### config.mk
export PLATFORM = asap7
export DESIGN_NAME = regfile_sb
export DESIGN_NICKNAME = d
export VERILOG_FILES = /design/src/rtl/rf_pkg.sv /design/src/rtl/rf_scoreboard.sv /design/src/rtl/regfile_sb.sv
export SDC_FILE = /design/constraint.sdc
export NUM_CORES = 1
export LEC_CHECK = 0
export ABC_AREA = 0
export BUFFER_PORTS_ARGS = -buffer_cell BUFx2_ASAP7_75t_R
export CORE_MARGIN = 1
export CORE_UTILIZATION = 33
export CORNER = TC
export DETAILED_ROUTE_END_ITERATION = 10
export PLACE_DENSITY = 0.57
export REMOVE_ABC_BUFFERS = 1
export SLEW_MARGIN = 20
export SYNTH_ARGS = -nofsm -noshare
export SYNTH_HDL_FRONTEND = slang
export SYNTH_HIERARCHICAL = 1
export SYNTH_MINIMUM_KEEP_SIZE = 0
export SYNTH_SLANG_ARGS = --single-unit
### constraint.sdc
# times in ps, capacitances in fF
create_clock -name clk -period 365 [get_ports clk]
set_input_delay 18.25 -clock clk [delete_from_list [all_inputs] [get_ports clk]]
set_output_delay 18.25 -clock clk [all_outputs]
set_load 1 [all_outputs]
### src/rtl/rf_pkg.sv
// Shared definitions for the regfile_sb register file: write-source select codes and default widths.
package rf_pkg;

  localparam int unsigned RF_DATA_W = 8;
  localparam int unsigned RF_ADDR_W = 3;

  localparam logic [2:0] SEL_A      = 3'b000;
  localparam logic [2:0] SEL_B      = 3'b001;
  localparam logic [2:0] SEL_OR2    = 3'b010;
  localparam logic [2:0] SEL_ALU    = 3'b011;
  localparam logic [2:0] SEL_SP_ACC = 3'b100;
  localparam logic [2:0] SEL_B_ACC  = 3'b101;
  localparam logic [2:0] SEL_MEM    = 3'b110;
  localparam logic [2:0] SEL_NONE   = 3'b111;

endpackage

### src/rtl/rf_scoreboard.sv
// Per-register pending-load scoreboard and read-hazard detection for regfile_sb.
module rf_scoreboard #(
  parameter int unsigned ADDR_W = 3
) (
  input  logic                 clk,
  input  logic                 clr,
  input  logic                 set_en,
  input  logic [ADDR_W-1:0]    set_seg,
  input  logic                 clr_en,
  input  logic [ADDR_W-1:0]    clr_seg,
  input  logic [ADDR_W-1:0]    rd_seg_A,
  input  logic                 rd_en_A,
  input  logic [ADDR_W-1:0]    rd_seg_B,
  input  logic                 rd_en_B,
  output logic [2**ADDR_W-1:0] pend,
  output logic                 stall
);

  logic [2**ADDR_W-1:0] set_mask;
  logic [2**ADDR_W-1:0] clr_mask;

  always_comb begin
    set_mask = '0;
    clr_mask = '0;
    if (set_en) set_mask[set_seg] = 1'b1;
    if (clr_en) clr_mask[clr_seg] = 1'b1;
  end

  // Set is OR'd in after the clear so a new load issued to the same index stays outstanding.
  always_ff @(posedge clk) begin
    if (clr) pend <= '0;
    else     pend <= (pend & ~clr_mask) | set_mask;
  end

  always_comb begin
    stall = (rd_en_A & pend[rd_seg_A]) | (rd_en_B & pend[rd_seg_B]);
  end

endmodule

### src/rtl/regfile_sb.sv
// Parametrised register file with source mux, load-writeback port, two registered reads and hazard scoreboard.
// Define RF_BYPASS_EN to forward same-cycle writes to the read ports.
module regfile_sb
  import rf_pkg::*;
#(
  parameter int unsigned DATA_W  = RF_DATA_W,
  parameter int unsigned ADDR_W  = RF_ADDR_W,
  parameter int unsigned ACC_IDX = 0
) (
  input  logic                 clk,
  input  logic                 clr,
  input  logic                 we,
  input  logic [2:0]           mux_sel,
  input  logic [ADDR_W-1:0]    write_seg,
  input  logic [DATA_W-1:0]    A_in,
  input  logic [DATA_W-1:0]    B_in,
  input  logic [DATA_W-1:0]    OR2,
  input  logic [DATA_W-1:0]    ALU_IN,
  input  logic [DATA_W-1:0]    SP,
  input  logic [DATA_W-1:0]    mem,
  input  logic                 ld_we,
  input  logic [ADDR_W-1:0]    ld_seg,
  input  logic [DATA_W-1:0]    ld_data,
  input  logic                 ld_issue,
  input  logic [ADDR_W-1:0]    ld_issue_seg,
  input  logic [ADDR_W-1:0]    rd_seg_A,
  input  logic [ADDR_W-1:0]    rd_seg_B,
  input  logic                 rd_en_A,
  input  logic                 rd_en_B,
  output logic [DATA_W-1:0]    dataout_A,
  output logic [DATA_W-1:0]    dataout_B,
  output logic                 stall,
  output logic [2**ADDR_W-1:0] pend_vec
);

  localparam int unsigned       DEPTH   = 2**ADDR_W;
  localparam logic [ADDR_W-1:0] ACC_SEG = ADDR_W'(ACC_IDX);

  logic [DATA_W-1:0] regs [DEPTH];

  logic              pw_en;
  logic [ADDR_W-1:0] pw_seg;
  logic [DATA_W-1:0] pw_data;
  logic [DATA_W-1:0] rd_val_A;
  logic [DATA_W-1:0] rd_val_B;

  always_comb begin
    pw_en   = we;
    pw_seg  = write_seg;
    pw_data = '0;
    case (mux_sel)
      SEL_A:      pw_data = A_in;
      SEL_B:      pw_data = B_in;
      SEL_OR2:    pw_data = OR2;
      SEL_ALU:    pw_data = ALU_IN;
      SEL_SP_ACC: begin pw_data = SP;   pw_seg = ACC_SEG; end
      SEL_B_ACC:  begin pw_data = B_in; pw_seg = ACC_SEG; end
      SEL_MEM:    pw_data = mem;
      default:    pw_en = 1'b0;
    endcase
  end

`ifdef RF_BYPASS_EN
  always_comb begin
    rd_val_A = regs[rd_seg_A];
    rd_val_B = regs[rd_seg_B];
    if (pw_en && pw_seg == rd_seg_A)      rd_val_A = pw_data;
    else if (ld_we && ld_seg == rd_seg_A) rd_val_A = ld_data;
    if (pw_en && pw_seg == rd_seg_B)      rd_val_B = pw_data;
    else if (ld_we && ld_seg == rd_seg_B) rd_val_B = ld_data;
  end
`else
  always_comb begin
    rd_val_A = regs[rd_seg_A];
    rd_val_B = regs[rd_seg_B];
  end
`endif

  // Primary write is issued after the load write so it wins on an index collision.
  always_ff @(posedge clk) begin
    if (clr) begin
      for (int unsigned i = 0; i < DEPTH; i++) regs[i] <= '0;
      dataout_A <= '0;
      dataout_B <= '0;
    end else begin
      if (ld_we) regs[ld_seg] <= ld_data;
      if (pw_en) regs[pw_seg] <= pw_data;
      dataout_A <= rd_val_A;
      dataout_B <= rd_val_B;
    end
  end

  rf_scoreboard #(
    .ADDR_W (ADDR_W)
  ) u_scoreboard (
    .clk      (clk),
    .clr      (clr),
    .set_en   (ld_issue),
    .set_seg  (ld_issue_seg),
    .clr_en   (ld_we),
    .clr_seg  (ld_seg),
    .rd_seg_A (rd_seg_A),
    .rd_en_A  (rd_en_A),
    .rd_seg_B (rd_seg_B),
    .rd_en_B  (rd_en_B),
    .pend     (pend_vec),
    .stall    (stall)
  );

endmodule

==> Word level (Yosys, flattened, before mapping) <==
Memory sizes are Yosys's and may differ from the RTL's. A register that Yosys moved wholly into a read port is not among the register bits.
Index checks and enable logic that the tools add are counted.
{ "word_totals": {"regBits": 8, "ram_bits": 64, "in_bits": 81, "out_inout_bits": 25, "mem_count": 1} }
{ "mem_list": {"columns": ["memory", "words", "word_bits", "read_ports", "rd_clocked_by_memory_dff", "write_ports", "line_no", "text"], "rows": [
  ["regs", 8, 8, 2, 2, 8, "regfile_sb.sv:39", "logic [DATA_W-1:0] regs [DEPTH];"]
]} }
{ "op_classes": {"magnitude_cmp": 6, "n_eq_ne": 6, "mux": 27, "bitwise_logic": 6, "reduce_logical": 8} }
{ "op_table": {"columns": ["cell", "count"], "rows": [
  ["8-bit one-hot mux with 6 select lines", 1],
  ["8-bit 2-to-1 mux", 4],
  ["3-bit by 4-bit less-than comparator with 1-bit output (second input constant)", 4],
  ["8-bit OR reduction", 2],
  ["1-bit 2-to-1 mux", 15],
  ["3-bit equality test (second input constant)", 3],
  ["3-bit 2-to-1 mux", 3],
  ["8-bit AND", 1],
  ["8-bit NOT", 1],
  ["8-bit bitwise OR", 1],
  ["7-bit OR reduction", 1],
  ["1-bit binary-select mux with 3-bit select", 2],
  ["1-bit demux with 3-bit select", 2],
  ["3-bit by 2-bit equality test with 1-bit output (second input constant)", 2],
  ["3-bit by 1-bit >= comparator with 1-bit output (second input constant)", 2],
  ["2-bit OR reduction", 2],
  ["3-bit by 1-bit equality test with 1-bit output (second input constant)", 1],
  ["3-bit logical NOT", 1],
  ["1-bit AND", 2],
  ["1-bit logical AND", 2],
  ["1-bit bitwise OR", 1]
]} }

==> Logic depth before layout (Yosys ltp) <==
Gate-level depths: netlist of run 1.
{ "depth": {"word_depth": 8, "depth_mapped": 8, "mapped_depth_nobuf": 5} }

==> Cells and area by module <==
Netlist of run 1, hierarchy kept.
{ "modules_own_cells": {"columns": ["module", "instances", "cells_per_inst", "area_per_inst_um2"], "rows": [
  ["regfile_sb", 1, 694, 84.928],
  ["rf_scoreboard", 1, 89, 9.302]
]} }

==> Worst setup path after synthesis of run 1 <==
Ideal clock, no wire load.
{ "synth_path": {"path_type": "input port to flip-flop", "from": "input port mux_sel[2]", "to": "memory regs[5][7] in the netlist's numbering", "setup_time_ps": 19.2, "arrival_time_ps": 183.9, "slack_ps": 162.0, "path_stages": 7, "path_buffers": 2, "cell_sequence": "BUFx6f -> INVx3 -> AO21x1 -> AND3x4 -> BUFx6f -> NAND2x1 -> OA21x2"} }
{ "synth_rtl": {"columns": ["element", "line_no", "text"], "rows": [
  ["start, declared", "regfile_sb.sv:13", "input logic [2:0] mux_sel,"],
  ["end, declared", "regfile_sb.sv:39", null]
]} }

==> Worst setup path in the final report of run 1 <==
{ "layout_path": {"from": "register u_scoreboard.pend[3]", "to": "output port stall"} }
{ "layout_between": {"elab_chain_cells": 4} }
{ "layout_lines": {"columns": ["element", "line_no", "text"], "rows": [
  ["start, declared", "rf_scoreboard.sv:15", "output logic [2**ADDR_W-1:0] pend,"],
  ["start signal, assigned", "rf_scoreboard.sv:32", "else pend <= (pend & ~clr_mask) | set_mask;"],
  ["1-bit binary-select mux with 3-bit select", "rf_scoreboard.sv:36", "stall = (rd_en_A & pend[rd_seg_A]) | (rd_en_B & pend[rd_seg_B]);"],
  ["1-bit 2-to-1 mux (not written as such)", "rf_scoreboard.sv:36", null],
  ["1-bit AND", "rf_scoreboard.sv:36", null],
  ["1-bit bitwise OR (*)", "rf_scoreboard.sv:36", null],
  ["end, declared", "regfile_sb.sv:32", "output logic stall,"]
]} }
Mark *: on every way between the ends. The rest lies on a longest branch, timed or not. The select of a mux whose other input is x is not followed.

==> results of run 1 <==
==> layout make-up <==
cell class | instances | area (um2) | share of cell area, %
Sequential cell | 88 | 25.7 | 24.9
Multi-Input combinational cell | 552 | 58.7 | 56.9
Timing Repair Buffer | 126 | 9.61 | 9.31
Inverter | 82 | 3.70 | 3.59
Clock inverter | 1 | 0.0729 | 0.0707
Tap cell | 124 | 3.62 | 3.50
Clock buffer | 14 | 1.78 | 1.72
==> registers in the layout, indices dropped and copies added (netlist names) <==
register           count
dataout_B              8
u_scoreboard/pend      8
regs                  64
dataout_A              8
==> cells in the mapped netlist, drive strengths merged (16+ instances only) <==
cell     n  share of area [%]
DFFHQN  88                 27
INV     82                3.9
OA21    81                8.8
NAND2   78                7.4
OA211   71                8.8
BUF     61                6.5
AO21    51                4.7
OR3     48                4.5
AND3    36                3.5
AO221   36                5.6
NOR3    32                5.4
AND2    20                1.9
NOR2    20                1.9
OR2     16                1.5
==> where the power goes <==
part	total, mW	internal [mW]	leakage, nW	switching, mW
sequential	0.322	0.308	19.6	0.0138
clock	0.192	0.0905	2.34	0.101
combinational	0.180	0.0869	69.4	0.0935
total	0.694	0.485	91.4	0.208
==> layout by cell type, fill, tap and decap left out, types with 14 or more instances in the layout <==
cell and n:
AND3x1 35, INVx1 77, NAND2x1 76, NOR2x1 19, AO21x1 51, OR2x2 16, OA21x2 81, OA211x2 71
OR3x1 45, AND2x2 19, AO221x1 36, NOR3x1 32, AND4x1 14, BUFx2 114, DFFHQNx1 88, OAI21x1 15
==> path summary, 6_finish.rpt <==
check,from,endpoint,slack [ps],cells after the start
worst min register to register,u_scoreboard/pend[2],u_scoreboard/pend[2],68,2
worst max register to register,regs[3][1],dataout_B[1],167,4
worst max-delay path,u_scoreboard/pend[3],stall,65,5
worst min-delay path,ld_data[2],regs[3][2],1,3
==> cell families after synthesis <==
group / after synthesis / synth area share [%]
AOI/OAI and AO/OA: 269 / 31.7
buffers and inverters: 143 / 10.4
DFF: 88 / 27.2
and+or+nand+nor: 283 / 30.7
==> metrics by stage <==
stage | hold slack (ps) | setup slack, ps | total power, mW | instances
final | 1.48 | 65.1 | 0.694 | 987
after global routing | 0.210 | 54.7 | 0.714 | 987
after CTS | 0.451 | 63.0 | 0.694 | 986
after detailed placement | 54.4 | 69.6 | 0.513 | 963
after global placement | 54.1 | 72.0 | 0.512 | 963
after floorplan | 13.0 | 136 | 0.445 | 722
==> routing by layer <==
metal	part of all wire [%]	vias to the layer above
M7	0.040	-
M6	0	2
M5	2.3	2
M4	9.2	64
M3	47	485
M2	42	4237
M1	-	2974
==> repair_timing <==
item                                   4_1_cts  5_1_grt
endpoints found under the hold margin        7        1
hold buffers                                 8        1
gates resized for setup                      0        0
==> critical path, delay by kind of cell (launching register included) <==
| kind | cells | cell delay, ps |
|---|---|---|
| AO/OA/AOI/OAI | 2 | 78 |
| buffers and inverters | 1 | 21 |
| flip-flops | 1 | 73 |
| AND/OR/NAND/NOR | 2 | 43 |
==> out/results.ini, run 1 <==
[timing]
worstMarginPinSlew_ps = 132
final_max_slew_viol_count = 0
fin_tns_setup_ps = 0
fin_skew_ps = 4.67
slew_headroom_pct = 58.8
setup_viol = 0
timing.fmax_mhz = 3330
fin_crit_sh_pct = 82.2
period_minus_slack_ps = 300
finalHoldViolations = 0
grt_setup_unrepaired = no

[route]
antenna_left = 0
firstDrtPassIters = 4
wl_per_cell_um = 2.54
remaining_drc_errors = 0
via_count = 7764
m3_length_um = 1170
m4_length_um = 232
drt_iter0_drc = 267
drt-total-wl_um = 2510
viasPerCell = 7.87
drt-m2-wl_um = 1040

[clock_tree]
cts_setup_buffers = 0
clk_path_buf_depth = 2
cts_made_buffers = 9
cts_tree = built
clkSlewWorstSetupHoldPaths_ps = 28
clk_latency_ps = 66
root_buffer = BUFx4
htree_levels = 3
cts.sinks = 88

[cells_and_area]
final.fill_count = 1413
design_area_um2 = 103
drive_gt1_share_pct = 40.4
antennaDiodeCount = 0
fin_util_pct = 36.6
layout.nets = 940
area_growth_pct = 9.50

[critical_path]
required_ps = 347
critPathMaxFanout = 4
critPathArrivalTime_ps = 282
cp_slowest_cell = DFFHQNx1
path_class = register to output port
worstSetupStartpointType = register
max_stage_delay_ps = 73
critPathCaptureType = output port
worstPathCellList = NAND2x1 > OA211x2 > OR3x1 > AO33x2 > BUFx2

[floorplan]
start_util_pct = 33.4
io_pins = 106
coreArea_um2 = 282
die_width_um = 18.9
die_y_um = 18.9
fp-row-count = 62
die-area_um2 = 357

[grt]
grt_pass1_vias = 6729
top_usage_layer = M2
grt_use_m3_pct = 16.1
use_m2_pct = 20.5
grt-ovfl-total = 0
grt_max_degree = 52
grt.m4_usage_pct = 2.17
grt_pass1_wl_um = 3780
grt.total_usage_pct = 8.39

[yosys]
async_flop_share_pct = 0
synth_cell_types = 41
synth_seq_cells = 88
syn-cell-area_um2 = 94.2
seq_area_frac_synth_pct = 27.2
syn_avg_cell_area_um2 = 0.120
yosysWarnings = 33
synthFlopType = DFFHQNx1
synthCells = 783

[place]
portBuffers = 105
dp.final_hpwl_um = 1850
place_area_um2 = 101
gp_congestion = 0.566

[pwr]
p_leak_nw = 91.4
power_density_mw_per_mm2 = 6720
ir_worst_vdd_uv = 1820

[outcome]
status = complete, no violations

[job]
drv_cap = 0

[min_path]
worstHoldPathType = input port to register

(Power assumes the default switching activity.)
==> inputs of run 2 (changes only) <==
- PLACE_DENSITY: 0.57 -> 0.58
- clock period: 365 -> 260 ps (I/O delays scaled with it)
==> run 2 against run 1 <==
Net effect: the flow now finishes with violations (setup timing); largest power group unchanged; sequential power is 41% higher; setup slack worse by 87 ps; combinational power up 47%.
==> out/results.ini, run 2 (synthesized netlist as in run 1, its figures left out) <==
[pwr]
power_density_mw_per_mm2 = 9290  ; +38%
switching_power_mw = 0.315  ; +51%
p_comb_share_pct = 26.6  ; +0.6 points
p_clk_share_pct = 27.9  ; +0.3 points
switching_share_pct = 31.7  ; +1.6 points
seq_power_share_pct = 45.6  ; -0.8 points
p_int_mw = 0.680  ; +40%
p_leak_nw = 97.5  ; +6.7%
ir_worst_vdd_uv = 2480  ; +36%

[critical_path]
max_stage_delay_ps = 68  ; -5 ps
path_class = register to output port
r2r_setup_slack_ps = 65  ; -102 ps
critPathCaptureType = output port
critPathArrivalTime_ps = 269  ; -13 ps
cp_slowest_cell = DFFHQNx1
worstSetupStartpointType = register
critPathMaxFanout = 3  ; -1
worstPathCellList = NAND2x1 > OA211x2 > OR3x1 > AO33x2 > BUFx3
required_ps = 247  ; -100 ps

[floorplan]
die_y_um = 18.9  ; unchanged
io_pins = 106  ; unchanged
start_util_pct = 33.4  ; unchanged
die_width_um = 18.9  ; unchanged
fp-row-count = 62  ; unchanged
coreArea_um2 = 282  ; unchanged
die-area_um2 = 357  ; unchanged

[place]
place_area_um2 = 103  ; +2.2%
portBuffers = 105  ; unchanged
gp_congestion = 0.577  ; +1.9%
dp.final_hpwl_um = 1910  ; +3.2%
dpl.cell_count = 983  ; +2.1%

[cells_and_area]
design_area_um2 = 107  ; +3.8%
final_cell_mix = BUFx2, DFFHQNx1, OA21x2
layout.nets = 980  ; +4.3%
final_common_cell = BUFx2
stdcell_count = 1028  ; +4.2%
largest_register = regs
largest_reg_flops = 64  ; unchanged
area_growth_pct = 13.6
drive_gt1_share_pct = 43.1  ; +2.7 points
fin_util_pct = 38.0  ; +1.4 points
antennaDiodeCount = 0  ; unchanged

[route]
via_count = 7760  ; -0.052%
m4_length_um = 198  ; -15%
antenna_left = 0  ; unchanged
viasPerCell = 7.55  ; -4.0%
drt_iter0_drc = 236  ; -12%
firstDrtPassIters = 4  ; unchanged
drt-total-wl_um = 2470  ; -1.4%
drt-m2-wl_um = 1090  ; +4.8%
remaining_drc_errors = 0  ; unchanged
m3_length_um = 1120  ; -4.8%
wl_per_cell_um = 2.41  ; -5.4%

[clock_tree]
root_buffer = BUFx4
cts.sinks = 88  ; unchanged
clk_path_buf_depth = 2  ; unchanged
clkSlewWorstSetupHoldPaths_ps = 30  ; about the same
clk_latency_ps = 69  ; +3 ps
htree_levels = 3  ; unchanged
cts_made_buffers = 9  ; unchanged
cts_tree = built

[outcome]
violations = setup timing
status = finished, violations left

[grt]
grt_pass1_wl_um = 3770  ; -0.32%
grt-ovfl-total = 0  ; unchanged
grt_pass1_vias = 6764  ; +0.52%
grt_max_degree = 34  ; -35%
grt.total_usage_pct = 8.26  ; -0.13 points

[timing]
grt_setup_unrepaired = yes
timing.final.ws_setup_ps = -21.9  ; -87.0 ps
setup_viol = 1  ; +1
fin_skew_ps = 4.97  ; +0.300 ps
worstMarginPinSlew_ps = 92.1  ; -39.6 ps
slew_headroom_pct = 71.2  ; +12 points
fin_crit_sh_pct = 108
period_minus_slack_ps = 282
timing.fmax_mhz = 3550
final_max_slew_viol_count = 0  ; unchanged
finalHoldViolations = 0  ; unchanged

[job]
drv_cap = 0  ; unchanged

[min_path]
worstHoldPathType = input port to register

-- run 2: power by group through the flow --
stage | clock network, mW | logic (mW) | registers, mW
finish | 0.277 | 0.264 | 0.453
global route | 0.294 | 0.277 | 0.454
CTS | 0.282 | 0.264 | 0.453
detailed placement | 0 | 0.256 | 0.471
global placement | 0 | 0.256 | 0.471
floorplan | 0 | 0.158 | 0.466
-- run 2: routing by layer --
layer | global-route usage, % | share of wire (%) | up-vias
M1 | - | - | 3055
M2 | 21.0 | 44 | 4230
M3 | 15.1 | 45 | 414
M4 | 2.17 | 8.0 | 61
M5 | 2.08 | 2.5 | 0
M6 | 0 | 0 | 0
M7 | 0 | 0 | -
-- run 2: timing repair --
item	CTS	global route
gates resized for setup	1	0
setup buffers	7	1
hold endpoints to repair	48	0
pin swaps	2	0
hold buffers	21	0
gates cloned	0	0
endpoints found under the setup margin	1	1
-- run 2: critical path, delay by kind of cell, from the launching register on --
| family | cells | cell delay (ps) |
|---|---|---|
| AO/OA/AOI/OAI | 2 | 74 |
| buffers and inverters | 1 | 19 |
| AND/OR/NAND/NOR | 2 | 41 |
| flip-flops | 1 | 68 |
-- run 2: final timing paths --
path	cells after the start	startpoint	endpoint
max	5	u_scoreboard/pend[5]	stall
min	3	rd_seg_B[2]	dataout_B[0]
max reg2reg	4	regs[2][3]	dataout_B[3]
min reg2reg	3	u_scoreboard/pend[0]	u_scoreboard/pend[0]
-- run 2: layout make-up --
type	instances	area (um2)
Sequential cell	88	25.7
Multi-Input combinational cell	552	58.7
Tap cell	124	3.62
Inverter	82	3.70
Clock buffer	10	1.36
Clock inverter	6	0.598
Timing Repair Buffer	166	13.4
Fill cell	1435	175
-- run 2: metrics by stage --
step	setup slack [ps]	total power, mW	setup TNS (ps)	hold slack (ps)
floorplan	36.5	0.624	0	7.71
global placement	18.1	0.726	0	50.9
detailed placement	14.3	0.727	0	50.9
CTS	-26.1	0.998	-26.1	1.82
global route	-32.6	1.03	-32.6	2.43
finish	-21.9	0.994	-21.9	4.04
==> inputs of run 3 (changes only) <==
- CORE_MARGIN: 1 -> unset
- SLEW_MARGIN: 20 -> 10
- clock period: 260 -> 230 ps (I/O delays scaled with it)
==> run 3 against run 2 <==
Net effect: the flow still finishes with violations (setup timing); setup slack lost 29 ps; utilization grew 1.1 points; hold slack gained 1.2 ps; die area is the same; clock skew grew 0.10 ps; critical endpoint unchanged; largest power group unchanged; highest routed layer unchanged.
==> out/results.ini, run 3 (synthesized netlist as in run 1, its figures left out) <==
[outcome]
status = finished, violations left
violations = setup timing

[pwr]
switching_share_pct = 30.6  ; -1.0 points
p_clk_share_pct = 30.1  ; +2.2 points
p_leak_nw = 103  ; +5.3%
seq_power_share_pct = 43.4  ; -2.2 points
ir_worst_vdd_uv = 3000  ; +21%
switching_power_mw = 0.361  ; +15%
p_int_mw = 0.818  ; +20%
p_comb_share_pct = 26.4  ; -0.2 points
finalPower_mw = 1.18  ; +19%
power_density_mw_per_mm2 = 10700  ; +15%

[grt]
grt.total_usage_pct = 8.35  ; +0.091 points
grt_pass1_vias = 6877  ; +1.7%
grt_pass1_wl_um = 3780  ; +0.40%
grt-ovfl-total = 0  ; unchanged
grt_max_degree = 29  ; -15%

[critical_path]
r2r_cells = 4  ; unchanged
critPathMaxFanout = 2  ; -1
r2r_end = dataout_B[6]
rr_startpoint = regs[2][6]
required_ps = 219  ; -28 ps
path_class = register to output port
r2r_setup_slack_ps = 35  ; -30 ps
critPathArrivalTime_ps = 270  ; about the same
critPathCaptureType = output port
worstSetupStartpointType = register

[route]
remaining_drc_errors = 0  ; unchanged
m3_length_um = 1160  ; +3.5%
antenna_left = 0  ; unchanged
maxUsedRoutingLayer = M5
viasPerCell = 7.44  ; -1.5%
firstDrtPassIters = 4  ; unchanged
drt-total-wl_um = 2530  ; +2.1%
drt-m2-wl_um = 1080  ; -1.3%
via_count = 7811  ; +0.66%
drt_iter0_drc = 239  ; +1.3%
wl_per_cell_um = 2.41  ; about the same
m4_length_um = 235  ; +19%

[clock_tree]
clk_latency_ps = 69  ; about the same
cts_tree = built
cts.sinks = 88  ; unchanged
clkSlewWorstSetupHoldPaths_ps = 32  ; +2 ps
clk_path_buf_depth = 2  ; unchanged
htree_levels = 3  ; unchanged
cts_made_buffers = 9  ; unchanged
root_buffer = BUFx4

[cells_and_area]
final_cell_mix = BUFx2, DFFHQNx1, OA21x2
multi_input_area_um2 = 58.7  ; unchanged
antennaDiodeCount = 0  ; unchanged
design_area_um2 = 110  ; +2.9%
area_growth_pct = 16.9
final_common_cell = BUFx2
layout.nets = 1002  ; +2.2%
largest_register = regs
largest_reg_flops = 64  ; unchanged
layout.area.seq_um2 = 25.7  ; unchanged
drive_gt1_share_pct = 44.5  ; +1.4 points
final.fill_count = 1408  ; -1.9%

[floorplan]
coreArea_um2 = 282  ; unchanged
fp-row-count = 62  ; unchanged
die_width_um = 18.9  ; unchanged
io_pins = 106  ; unchanged
start_util_pct = 33.4  ; unchanged
die-area_um2 = 357  ; unchanged
die_y_um = 18.9  ; unchanged

[place]
gp_congestion = 0.602  ; +4.3%
portBuffers = 105  ; unchanged
dp.final_hpwl_um = 1960  ; +2.7%
place_ws_ps = -4.34  ; -18.6 ps
place_area_um2 = 106  ; +2.7%

[timing]
period_minus_slack_ps = 281
timing.final.ws_setup_ps = -51.0  ; -29.2 ps
fin_tns_setup_ps = -51.0  ; -29.2 ps
fin_skew_ps = 5.07  ; +0.0996 ps
grt_setup_unrepaired = yes
finalHoldViolations = 0  ; unchanged
fin_crit_sh_pct = 122
timing.fmax_mhz = 3560
holdWs_ps = 5.26  ; +1.22 ps
final_max_slew_viol_count = 0  ; unchanged
slew_headroom_pct = 70.0  ; -1.2 points
worstMarginPinSlew_ps = 95.9  ; +3.72 ps
setup_viol = 1  ; unchanged

[min_path]
whs_path_depth = 5  ; +2
worstHoldPathType = input port to register
hold_path_end = regs[0][3]
hold_start = ld_data[3]

[job]
drv_cap = 0  ; unchanged

run 3: cell types whose count changed in the layout (fill, tap and decap cells not counted):
cell | previous run | this run
CKINVDCx6p67 | 0 | 1
BUFx6f | 12 | 23
INVx3 | 2 | 3
INVx5 | 4 | 1
BUFx3 | 30 | 40
BUFx24 | 1 | 2
BUFx2 | 124 | 125
run 3: layout make-up:
cell class	instances	share of cell area, %
Multi-Input combinational cell	552	53.3
Sequential cell	88	23.3
Timing Repair Buffer	188	14.5
Inverter	82	3.36
Tap cell	124	3.28
Clock buffer	11	1.63
Clock inverter	5	0.648
run 3: repair_timing:
| item | in CTS | in global routing |
|---|---|---|
| setup endpoints to repair | 1 | 1 |
| pin swaps | 0 | 0 |
| setup buffers | 4 | 1 |
| cloned | 0 | 0 |
| gates resized for setup | 1 | 0 |
| hold endpoints to repair | 48 | 1 |
| hold buffers | 21 | 1 |
run 3: critical path, cell delays in order (launching register included):
cell      delay (ps)
DFFHQNx1          62
BUFx3             24
NAND2x1            9
OA21x2            20
OR3x1             29
AO33x2            40
BUFx3             19
run 3: metrics by stage:
stage          util (%)  cells
2_1_floorplan         -    722
3_3_place_gp       37.5   1007
3_5_place_dp       37.5   1007
4_1_cts            39.0   1048
5_1_grt            39.1   1050
6_report           39.1   1050
run 3: layer usage:
metal | up-vias | track usage, %
M7 | - | 0
M6 | 0 | 0
M5 | 0 | 1.89
M4 | 59 | 2.55
M3 | 473 | 15.8
M2 | 4180 | 20.6
M1 | 3099 | -
run 3: worst max path at each step:
stage | start | endpoint | slack (ps) | cells after the start
6_report | u_scoreboard/pend[5] | stall | -51 | 6
3_3_place_gp | rd_seg_A[0] | dataout_A[3] | -0.9 | 5
3_5_place_dp | clr | regs[5][7] | -4 | 7
4_1_cts | u_scoreboard/pend[5] | stall | -54 | 6
5_1_grt | u_scoreboard/pend[5] | stall | -60 | 6
2_1_floorplan | clr | regs[5][7] | 8 | 5
run 3: power groups by stage:
stage / sequential [mW] / clock (mW) / combinational (mW)
2_1_floorplan: 0.527 / 0 / 0.179
6_report: 0.512 / 0.355 / 0.312
3_3_place_gp: 0.532 / 0 / 0.303
3_5_place_dp: 0.532 / 0 / 0.303
4_1_cts: 0.512 / 0.358 / 0.311
5_1_grt: 0.513 / 0.372 / 0.326
